==> config.mk <==
export PLATFORM = asap7
export DESIGN_NAME = commit_store_buffer_flat
export DESIGN_NICKNAME = d
export VERILOG_FILES = /design/src/rtl/pa_mips_pkg.sv /design/src/rtl/commit_store_buffer_if.sv /design/src/rtl/sb_forward.sv /design/src/rtl/commit_store_buffer.sv /design/src/flat_wrapper.sv
export SDC_FILE = /design/constraint.sdc
export NUM_CORES = 1
export LEC_CHECK = 0
export ABC_CLOCK_PERIOD_IN_PS = 1350
export BUFFER_PORTS_ARGS = -buffer_cell BUFx2_ASAP7_75t_R
export CORE_UTILIZATION = 45
export CORNER = TC
export CTS_CLUSTER_DIAMETER = 8
export DETAILED_ROUTE_END_ITERATION = 7
export HOLD_SLACK_MARGIN = 8.0
export SYNTH_ARGS = -nofsm -noshare
export SYNTH_HDL_FRONTEND = slang
export SYNTH_SLANG_ARGS = --single-unit
==> constraint.sdc <==
# times in ps, capacitances in fF
create_clock -name clk -period 1350 [get_ports clk]
set_input_delay 135 -clock clk [delete_from_list [all_inputs] [get_ports clk]]
set_output_delay 135 -clock clk [all_outputs]
set_load 5 [all_outputs]
==> src/rtl/pa_mips_pkg.sv <==
// Shared types and widths for the commit stage and its store buffer.
// Latency: none; declarations only.
// Backpressure: none; declarations only.
package pa_mips_pkg;

    localparam int REG_W = 5;
    localparam int XLEN  = 32;

    // One store-buffer slot: the word address/data pair of a committed store.
    typedef struct packed {
        logic            valid;
        logic [XLEN-1:0] addr;
        logic [XLEN-1:0] data;
    } sb_entry_t;

endpackage

==> src/rtl/commit_store_buffer_if.sv <==
// Bundle of ROB retire, register-file write, memory drain and load-probe signals.
// Latency: none; wiring only.
// Backpressure: commit_stall toward the ROB, mem_req/mem_ack toward memory.
interface commit_store_buffer_if;
    import pa_mips_pkg::*;

    // ROB retire port
    logic             rob_we;
    logic             rob_store;
    logic [REG_W-1:0] rob_rd;
    logic [XLEN-1:0]  rob_val;
    logic [XLEN-1:0]  rob_addr;
    logic             commit_stall;

    // Register-file write port
    logic             rf_we;
    logic [REG_W-1:0] rf_rd;
    logic [XLEN-1:0]  rf_val;

    // Data-memory drain port
    logic             mem_req;
    logic [XLEN-1:0]  mem_addr;
    logic [XLEN-1:0]  mem_wdata;
    logic             mem_ack;

    // Load-unit forwarding probe and buffer status
    logic [XLEN-1:0]  ld_addr;
    logic             ld_hit;
    logic [XLEN-1:0]  ld_data;
    logic             sb_empty;

    // Commit-stage view
    modport slave (
        input  rob_we, rob_store, rob_rd, rob_val, rob_addr, mem_ack, ld_addr,
        output commit_stall, rf_we, rf_rd, rf_val, mem_req, mem_addr, mem_wdata,
               ld_hit, ld_data, sb_empty
    );

    // Surrounding pipeline / memory view
    modport master (
        output rob_we, rob_store, rob_rd, rob_val, rob_addr, mem_ack, ld_addr,
        input  commit_stall, rf_we, rf_rd, rf_val, mem_req, mem_addr, mem_wdata,
               ld_hit, ld_data, sb_empty
    );

endinterface

==> src/rtl/sb_forward.sv <==
// Youngest-match word search of the store buffer for a load address.
// Latency: purely combinational.
// Backpressure: none; answers every probe in the same cycle.
module sb_forward
    import pa_mips_pkg::*;
#(
    parameter int DEPTH = 4,
    parameter int PTR_W = $clog2(DEPTH)
) (
    input  sb_entry_t        entries [DEPTH],
    input  logic [PTR_W-1:0] head,
    input  logic [XLEN-1:0]  ld_addr,
    output logic             ld_hit,
    output logic [XLEN-1:0]  ld_data
);

    // Byte offset is ignored: a word hit forwards the whole stored word.
    localparam logic [XLEN-1:0] WORD_MASK = ~XLEN'(3);

    logic [PTR_W-1:0] idx;

    // Walk oldest to youngest from head so the last (youngest) hit overrides.
    always_comb begin
        ld_hit  = 1'b0;
        ld_data = '0;
        idx     = head;
        for (int i = 0; i < DEPTH; i++) begin
            idx = head + PTR_W'(i);
            if (entries[idx].valid &&
                ((entries[idx].addr & WORD_MASK) == (ld_addr & WORD_MASK))) begin
                ld_hit  = 1'b1;
                ld_data = entries[idx].data;
            end
        end
    end

endmodule

==> src/rtl/commit_store_buffer.sv <==
// Retires ROB head: registered RF write, committed stores queued and drained to memory.
// Latency: RF write 1 cycle; a store reaches mem_req 2 cycles after commit into an idle buffer.
// Backpressure: commit_stall while full (no same-cycle pop credit); mem_req held until mem_ack.
module commit_store_buffer
    import pa_mips_pkg::*;
#(
    parameter int DEPTH = 4,   // power of two, >= 2
    parameter int PTR_W = $clog2(DEPTH)
) (
    input logic                   clk,
    input logic                   rst,
    commit_store_buffer_if.slave  bus
);

    sb_entry_t        entries [DEPTH];
    logic [PTR_W-1:0] head;
    logic [PTR_W-1:0] tail;
    logic [PTR_W-1:0] head_nxt;
    logic [PTR_W:0]   count;
    logic             full;
    logic             push;
    logic             pop;

    logic             rf_we_q;
    logic [REG_W-1:0] rf_rd_q;
    logic [XLEN-1:0]  rf_val_q;
    logic             mem_req_q;
    logic [XLEN-1:0]  mem_addr_q;
    logic [XLEN-1:0]  mem_wdata_q;

    // Full is judged on current occupancy only, so an ack this cycle does not free a slot.
    assign full     = (count == (PTR_W+1)'(DEPTH));
    assign push     = bus.rob_we && bus.rob_store && !full;
    assign pop      = mem_req_q && bus.mem_ack;
    assign head_nxt = head + PTR_W'(1);

    assign bus.commit_stall = bus.rob_we && bus.rob_store && full;
    assign bus.sb_empty     = (count == '0);
    assign bus.rf_we        = rf_we_q;
    assign bus.rf_rd        = rf_rd_q;
    assign bus.rf_val       = rf_val_q;
    assign bus.mem_req      = mem_req_q;
    assign bus.mem_addr     = mem_addr_q;
    assign bus.mem_wdata    = mem_wdata_q;

    // Register results: one-cycle write pulse; writes to r0 are suppressed.
    always_ff @(posedge clk or posedge rst) begin
        if (rst) begin
            rf_we_q  <= 1'b0;
            rf_rd_q  <= '0;
            rf_val_q <= '0;
        end else begin
            rf_we_q <= bus.rob_we && !bus.rob_store && (bus.rob_rd != '0);
            if (bus.rob_we && !bus.rob_store) begin
                rf_rd_q  <= bus.rob_rd;
                rf_val_q <= bus.rob_val;
            end
        end
    end

    // Entry array: fill at tail on commit, retire head on memory ack.
    always_ff @(posedge clk or posedge rst) begin
        if (rst) begin
            for (int i = 0; i < DEPTH; i++) begin
                entries[i] <= '0;
            end
        end else begin
            if (push) begin
                entries[tail] <= '{valid: 1'b1, addr: bus.rob_addr, data: bus.rob_val};
            end
            if (pop) begin
                entries[head].valid <= 1'b0;
            end
        end
    end

    // Pointers wrap modulo DEPTH; occupancy is tracked separately to tell full from empty.
    always_ff @(posedge clk or posedge rst) begin
        if (rst) begin
            head  <= '0;
            tail  <= '0;
            count <= '0;
        end else begin
            if (push) begin
                tail <= tail + PTR_W'(1);
            end
            if (pop) begin
                head <= head_nxt;
            end
            case ({push, pop})
                2'b10:   count <= count + (PTR_W+1)'(1);
                2'b01:   count <= count - (PTR_W+1)'(1);
                default: count <= count;
            endcase
        end
    end

    // Drain: request the head, hold until acked, then chain straight to the next entry.
    always_ff @(posedge clk or posedge rst) begin
        if (rst) begin
            mem_req_q   <= 1'b0;
            mem_addr_q  <= '0;
            mem_wdata_q <= '0;
        end else if (!mem_req_q) begin
            if (count != '0) begin
                mem_req_q   <= 1'b1;
                mem_addr_q  <= entries[head].addr;
                mem_wdata_q <= entries[head].data;
            end
        end else if (bus.mem_ack) begin
            if (count > (PTR_W+1)'(1)) begin
                mem_addr_q  <= entries[head_nxt].addr;
                mem_wdata_q <= entries[head_nxt].data;
            end else begin
                mem_req_q <= 1'b0;
            end
        end
    end

    // Load-unit forwarding over the live entries.
    sb_forward #(
        .DEPTH (DEPTH),
        .PTR_W (PTR_W)
    ) u_sb_forward (
        .entries (entries),
        .head    (head),
        .ld_addr (bus.ld_addr),
        .ld_hit  (bus.ld_hit),
        .ld_data (bus.ld_data)
    );

endmodule

==> src/flat_wrapper.sv <==
// flat-port wrapper written by rule: the top's interface ports become plain ports
module commit_store_buffer_flat import pa_mips_pkg::*;
#(
    parameter int DEPTH = 4,                        
    parameter int PTR_W = $clog2(DEPTH)
)
  (clk, rst, bus_rob_we, bus_rob_store, bus_rob_rd, bus_rob_val, bus_rob_addr, bus_mem_ack, bus_ld_addr, bus_commit_stall, bus_rf_we, bus_rf_rd, bus_rf_val, bus_mem_req, bus_mem_addr, bus_mem_wdata, bus_ld_hit, bus_ld_data, bus_sb_empty);
  commit_store_buffer_if bus_i ();
  input logic clk;
  input logic rst;
  input wire logic [$bits(bus_i.rob_we)-1:0] bus_rob_we;
  input wire logic [$bits(bus_i.rob_store)-1:0] bus_rob_store;
  input wire logic [$bits(bus_i.rob_rd)-1:0] bus_rob_rd;
  input wire logic [$bits(bus_i.rob_val)-1:0] bus_rob_val;
  input wire logic [$bits(bus_i.rob_addr)-1:0] bus_rob_addr;
  input wire logic [$bits(bus_i.mem_ack)-1:0] bus_mem_ack;
  input wire logic [$bits(bus_i.ld_addr)-1:0] bus_ld_addr;
  output wire logic [$bits(bus_i.commit_stall)-1:0] bus_commit_stall;
  output wire logic [$bits(bus_i.rf_we)-1:0] bus_rf_we;
  output wire logic [$bits(bus_i.rf_rd)-1:0] bus_rf_rd;
  output wire logic [$bits(bus_i.rf_val)-1:0] bus_rf_val;
  output wire logic [$bits(bus_i.mem_req)-1:0] bus_mem_req;
  output wire logic [$bits(bus_i.mem_addr)-1:0] bus_mem_addr;
  output wire logic [$bits(bus_i.mem_wdata)-1:0] bus_mem_wdata;
  output wire logic [$bits(bus_i.ld_hit)-1:0] bus_ld_hit;
  output wire logic [$bits(bus_i.ld_data)-1:0] bus_ld_data;
  output wire logic [$bits(bus_i.sb_empty)-1:0] bus_sb_empty;
  assign bus_i.rob_we = bus_rob_we;
  assign bus_i.rob_store = bus_rob_store;
  assign bus_i.rob_rd = bus_rob_rd;
  assign bus_i.rob_val = bus_rob_val;
  assign bus_i.rob_addr = bus_rob_addr;
  assign bus_i.mem_ack = bus_mem_ack;
  assign bus_i.ld_addr = bus_ld_addr;
  assign bus_commit_stall = bus_i.commit_stall;
  assign bus_rf_we = bus_i.rf_we;
  assign bus_rf_rd = bus_i.rf_rd;
  assign bus_rf_val = bus_i.rf_val;
  assign bus_mem_req = bus_i.mem_req;
  assign bus_mem_addr = bus_i.mem_addr;
  assign bus_mem_wdata = bus_i.mem_wdata;
  assign bus_ld_hit = bus_i.ld_hit;
  assign bus_ld_data = bus_i.ld_data;
  assign bus_sb_empty = bus_i.sb_empty;
  commit_store_buffer #(.DEPTH(DEPTH), .PTR_W(PTR_W)) u_core (.clk(clk), .rst(rst), .bus(bus_i));
endmodule
# Word level (Yosys, flattened, before mapping)
# Cells that the tools add are included.
# Widths: inputs -> output; s select.
[word_totals]
regBits = 370
latchBits = 0
ramBits = 0
romBits = 0
input_bits = 106
output_inout_bits = 138
word_cells = 110
memories = 0
[op_classes]
n_addsub = 6
multipliers = 0
div_mod_pow = 0
magnitude_cmp = 8
eq_ne = 9
shifts = 0
muxes = 41
n_bitwise = 5
reduce_logical = 20
[ops]
columns = ["cell", "count"]
rows = [
  ["$mux 65", 10],
  ["$bmux 65 s2", 4],
  ["$bwmux 260", 2],
  ["$mux 260", 2],
  ["$mux 32", 12],
  ["$demux 65 s2", 2],
  ["$eq 30x30->1", 4],
  ["$ge 3x3->1 const B", 5],
  ["$not 2->3", 5],
  ["$logic_and 1x1->1", 12],
  ["$mux 1", 8],
  ["$lt 3x1->1 const B", 2],
  ["$pmux 3 s2", 1],
  ["$reduce_bool 5->1", 1],
  ["$add 2x1->2 const B", 2],
  ["$add 2x2->2 const B", 2],
  ["$ne 2x2->1 const B", 2],
  ["$reduce_bool 2->1", 2],
  ["$add 3x1->3 const B", 1],
  ["$eq 3x3->1 const B", 1],
  ["$gt 3x1->1 const B", 1],
  ["$logic_not 3->1", 1],
  ["$reduce_and 3->1", 1],
  ["$reduce_bool 3->1", 1],
  ["other kinds (4)", 5],
]

# Depth between registers and ports, before layout
[logic_depth]
depth_word = 10
mapped_depth = 12
ltp_nobuf = 9

# Modules after synthesis
# A second synthesis with hierarchy kept.
[unflattened]
hier_cells = 3922
area_unflattened_um2 = 477.349
[by_module_without_submodules]
columns = ["mod", "instances", "cells_per_inst", "area_each_um2", "seq_area_each_um2"]
rows = [
  ["commit_store_buffer", 1, 2322, 321.110, 140.260],
  ["sb_forward", 1, 1600, 156.239, 0.000],
]

# Worst setup path before layout
# No wires, ideal clock.
[synth_path]
path_kind = "in2out"
start = "input port bus_ld_addr[2]"
end = "output port bus_ld_data[10]"
arrival_ps = 451.6
slack_ps = 763.4
cell_stages = 9
path_buffers = 2
path_cell_list = "BUFx2 -> AND2x2 -> AO222x2 -> OR5x1 -> OR4x1 -> OR4x2 -> BUFx6f -> OA21x2 -> AO22x2"
[synth_via]
elab_chain_len = 6
word_cells_on_any_way = 12
cone_classes = "eq/ne (4); mux (4); reduce/logical (4)"
[synth_lines]
columns = ["element", "line", "source"]
rows = [
  ["start: declaration", "flat_wrapper.sv:17", "input wire logic [$bits(bus_i.ld_addr)-1:0] bus_ld_addr;"],
  ["$eq 30x30->1", "sb_forward.sv:30", "((entries[idx].addr & WORD_MASK) == (ld_addr & WORD_MASK))) begin"],
  ["$logic_and 1x1->1", "sb_forward.sv:29", "if (entries[idx].valid &&"],
  ["$mux 32 (3 in a row)", "sb_forward.sv:29", ""],
  ["$mux 32 *", "sb_forward.sv:29", ""],
  ["end: declaration", "flat_wrapper.sv:26", "output wire logic [$bits(bus_i.ld_data)-1:0] bus_ld_data;"],
]
# Every way passes the cells marked *; elsewhere a longest branch is shown, timed or not.

# Final worst setup path
[layout_path]
start = "register u_core.head[1]"
end = "output port bus_ld_data[31]"
[layout_via]
elab_chain_len = 10
word_cells_on_any_way = 31
cone_classes = "add/sub (3); eq/ne (4); mux (16); bitwise (4); reduce/logical (4)"
[layout_lines]
columns = ["element", "line", "source"]
rows = [
  ["start: declaration", "commit_store_buffer.sv:16", "logic [PTR_W-1:0] head;"],
  ["start signal: assignment", "commit_store_buffer.sv:88", "head <= head_nxt;"],
  ["$add 2x1->2 or $not 2->3 (tied branches)", "-", ""],
  ["$not 2->3 (implied by the code) or $bmux 65 s2 (tied branches)", "sb_forward.sv:29, sb_forward.sv:30, sb_forward.sv:32", ""],
  ["$bmux 65 s2 or $mux 65 (tied branches)", "sb_forward.sv:29, sb_forward.sv:30, sb_forward.sv:32", ""],
  ["$mux 65 (on tied branches)", "sb_forward.sv:32, sb_forward.sv:30", ""],
  ["$mux 65 (implied by the code) or $eq 30x30->1 (tied branches)", "sb_forward.sv:32, sb_forward.sv:30", ""],
  ["$eq 30x30->1 or $logic_and 1x1->1 (tied branches)", "sb_forward.sv:30, sb_forward.sv:29", ""],
  ["$logic_and 1x1->1 or $mux 32 (tied branches)", "sb_forward.sv:29", ""],
  ["$mux 32 (2 in a row)", "sb_forward.sv:29", ""],
  ["$mux 32 *", "sb_forward.sv:29", ""],
]
# Every way passes the cells marked *; elsewhere a longest branch is shown, timed or not. The select of a mux whose other input is x is not followed.

==> results.sh <==
export IMPL_final_layout_size_suffix_gt1_share_pct=37.1
export IMPL_slew_headroom_pct=-5.37
export IMPL_grt_pass1_vias=27700
export IMPL_clockPowerShare_pct=12.7
export IMPL_required_ps=1215
export IMPL_ir_drop_v=0.00334
export IMPL_worst_path_max_fanout=178
export IMPL_drcViolationCount=0
export IMPL_root_buffer="BUFx8"
export IMPL_ys_top_cells_by_area="DFFASRHQNx1 35%, OA21x2 10%, NAND2x1 9.9%"
export IMPL_pwr_share_comb_pct=62.3
export IMPL_drt_vias_per_instance=8.33
export IMPL_crit_top_cell="BUFx3"
export IMPL_async_reset_ff_share_pct=100
export IMPL_clk_pin_slew_ps=15
export IMPL_cts_buffer_depth=3
export IMPL_grtUsageTotal_pct=13.0
export IMPL_hold_viol_final=0
export IMPL_swShare_pct=42.7
export IMPL_rsz0062_at_grt="no"
export IMPL_syn_avg_cell_area_um2=0.128
export IMPL_wl_m3_um=5150
export IMPL_m2_length_um=4400
export IMPL_tritoncts="built"
export IMPL_port_buffers=241
export IMPL_total_power_mw=2.75
export IMPL_crit_path_max_incr_delay_ps=99
export IMPL_critical_path_class="register to primary output"
export IMPL_p_leak_nw=318
export IMPL_crit_slowest_cell="BUFx3"
export IMPL_yosysSeqAreaShare_pct=34.8
export IMPL_firstDrtPassIters=5
export IMPL_globalplace_congestion=0.652
export IMPL_reg2reg_slack_ps=774
export IMPL_ys_types=42
export IMPL_rr_worst_depth=7
export IMPL_ant_nets=0
export IMPL_grt_pass1_wl_um=16800
export IMPL_maxCapViolCount=0
export IMPL_p_per_area_nw_per_um2=6190
export IMPL_first_iter_violations=861
export IMPL_die_area_um2=1020
export IMPL_gr_total_overflow=0
export IMPL_die_w_um=31.9
export IMPL_finalCriticalPeriod_ps=1099
export IMPL_insertion_delay_ps=96
export IMPL_worstReg2RegStart="u_core.head[1]$_DFFE_PP0P_"
export IMPL_path_cells="BUFx10 -> BUFx3 -> NOR2x1 -> AOI22x1 -> AND3x1 -> AND5x1 -> AND4x1 -> BUFx3 -> NAND3x1 -> BUFx3 -> AO221x1 -> AO22x1 -> BUFx2"
export IMPL_status="finished, violations left"
export IMPL_seqPwrFrac_pct=24.9
export IMPL_syn_area_um2=404
export IMPL_syn_instance_count=3164
export IMPL_max_freq_ghz=0.910
export IMPL_antennaDiodeCount=0
export IMPL_hold_path_end="u_core.bus.mem_addr[14]$_DFFE_PP0P_"
export IMPL_tightest_slew_ps=337
export IMPL_wl_per_cell_um=2.96
export IMPL_worstSetupEndpointType="primary output"
export IMPL_synth_flop_cell="DFFASRHQNx1"
export IMPL_cts_resized=0
export IMPL_fin_crit_sh_pct=81.4
export IMPL_core_area_um2=889
export IMPL_vias=32300
export IMPL_ys_ff_latch=370
export IMPL_regArea_um2=140
export IMPL_violations="max-slew violations"
export IMPL_layout_nets=3682
export IMPL_hold_path_class="register to register"
export IMPL_start_util_pct=45.4
export IMPL_worstPathArrival_ps=964
export IMPL_pin_count=244
export IMPL_yosysTopAreaCell="DFFASRHQNx1"
export IMPL_ctsHoldBuffers=0
export IMPL_synthToLayoutAreaGrowth_pct=10.3
export IMPL_m4_length_um=1590
export IMPL_postCtsSetupBuffers=0
export IMPL_yosysTopAreaCellShare_pct=34.8
export IMPL_rows=110
export IMPL_dp_hpwl_um=7660
export IMPL_drv_slew=101
export IMPL_p_sw_mw=1.18
export IMPL_p_int_mw=1.58
export IMPL_multiInputGateArea_um2=230
export IMPL_r2r_end="u_core.bus.mem_addr[3]$_DFFE_PP0P_"
export IMPL_setup_worst_path_start="u_core.head[1]$_DFFE_PP0P_"
export IMPL_grt_max_degree=179
export IMPL_setup_viol=0
export IMPL_htreeDepth=2
export IMPL_clock_sinks=370
export IMPL_yosys_warnings=1
export IMPL_worstHoldStart="u_core.bus.mem_addr[14]$_DFFE_PP0P_"
export IMPL_finalWirelength_um=11500
export IMPL_fillers=4730
export IMPL_tns_ps=0
export IMPL_whs_path_depth=1
export IMPL_die_h_um=31.9
export IMPL_clock_skew_ps=9.18
export IMPL_cp_start_kind="register"
export IMPL_cts_buffers=35
[worst max-delay path, delay by kind of cell, from the launching register on]
kind                   cells  cell delay, ps
buffers and inverters      5             309
AO/OA/AOI/OAI              3             101
flip-flops                 1              73
AND/OR/NAND/NOR            5             219
[power by group through the flow]
stage	sequential [mW]	clock [mW]	combinational, mW
after floorplan	0.680	0	1.50
after global placement	0.692	0	1.67
after detailed placement	0.693	0	1.69
after CTS	0.687	0.354	1.70
after global routing	0.697	0.366	1.78
final	0.687	0.351	1.72
[flip-flops by register name, indices dropped and copies added, names as in the netlist]
signal                count
u_core.tail               2
u_core.bus.rf_rd          5
u_core.bus.mem_req        1
u_core.head               2
u_core.bus.mem_wdata     32
u_core.entries          260
u_core.bus.rf_we          1
u_core.count              3
u_core.bus.mem_addr      32
u_core.bus.rf_val        32
[synthesized netlist by cell type (all sizes together) (6+ instances only)]
cell	count
AND3	54
DFFASRHQN	370
AO32	24
AND4	40
AO211	6
BUF	276
OR5	7
OAI21	34
NAND2	456
AO22	46
NOR2	44
AO221	47
XNOR2	70
AOI21	65
OA21	409
INV	283
AOI22	8
AOI211	24
OR3	42
OR4	15
OAI22	14
OR2	45
AND2	163
AND5	6
AO21	339
OA211	249
[cell type report]
class                      instances  area share [%]
tie                              370            3.64
timing repair buffer             282            4.95
multi-input combinational       2234            51.7
clock buffer                      40            2.54
sequential                       370            31.5
tap                              276            1.81
clock inverter                    22           0.983
inverter                         283            2.82
[layer usage]
| metal | track usage, % | vias to the layer above | part of all wire [%] |
|---|---|---|---|
| M5 | 2.40 | 7 | 2.9 |
| M6 | 0 | 0 | 0.087 |
| M1 | - | 11500 | - |
| M2 | 32.3 | 18100 | 38 |
| M3 | 24.4 | 2406 | 45 |
| M4 | 5.11 | 308 | 14 |
| M7 | 0 | - | 0 |
[kinds of logic (layout without fill, tap and decap cells)]
logic type,Yosys count,after routing,share of synthesized area [%]
and+or+nand+nor,880,880,19.5
DFF,370,370,34.8
AOI/OAI and AO/OA,1280,1280,34.6
xor gates and xnor gates,74,74,2.94
other,1,370,0.0108
buffers and inverters,559,627,8.20
[metrics by stage]
stage          setup WS [ps]  cells  util [%]  hold slack [ps]  area [µm²]
5_1_grt                  267   3877      50.1             51.7         445
4_1_cts                  337   3877      50.1             52.1         445
3_5_place_dp             448   3815      48.3             57.9         429
2_1_floorplan            186   3533         -             54.8         420
3_3_place_gp             451   3815      48.3             57.1         429
6_report                 251   3877      50.1             56.8         445
[cells in the final DEF, fill, tap and decap left out, types with 31 or more instances in the layout]
master	count
NOR2x1	44
AND2x2	163
AND4x1	40
AO21x1	339
OAI21x1	34
AO221x1	47
OA21x2	409
OA211x2	249
XNOR2x2	70
DFFASRHQNx1	370
NAND2x1	456
OR3x1	42
BUFx2	242
AO22x2	31
INVx1	279
AND3x1	54
OR2x2	45
TIEHIx1	370
AOI21x1	65
[how the worst max path moves through the flow]
stage / to / slack, ps / cells past startpoint
5_1_grt: bus_ld_data[31] / 267 / 13
3_3_place_gp: bus_ld_data[31] / 451 / 14
4_1_cts: bus_ld_data[31] / 337 / 14
3_5_place_dp: bus_ld_data[31] / 448 / 14
2_1_floorplan: u_core.bus.mem_addr[0]$_DFFE_PP0P_ / 186 / 1
6_report: bus_ld_data[31] / 251 / 13
Power figures use the tool's default switching activity.
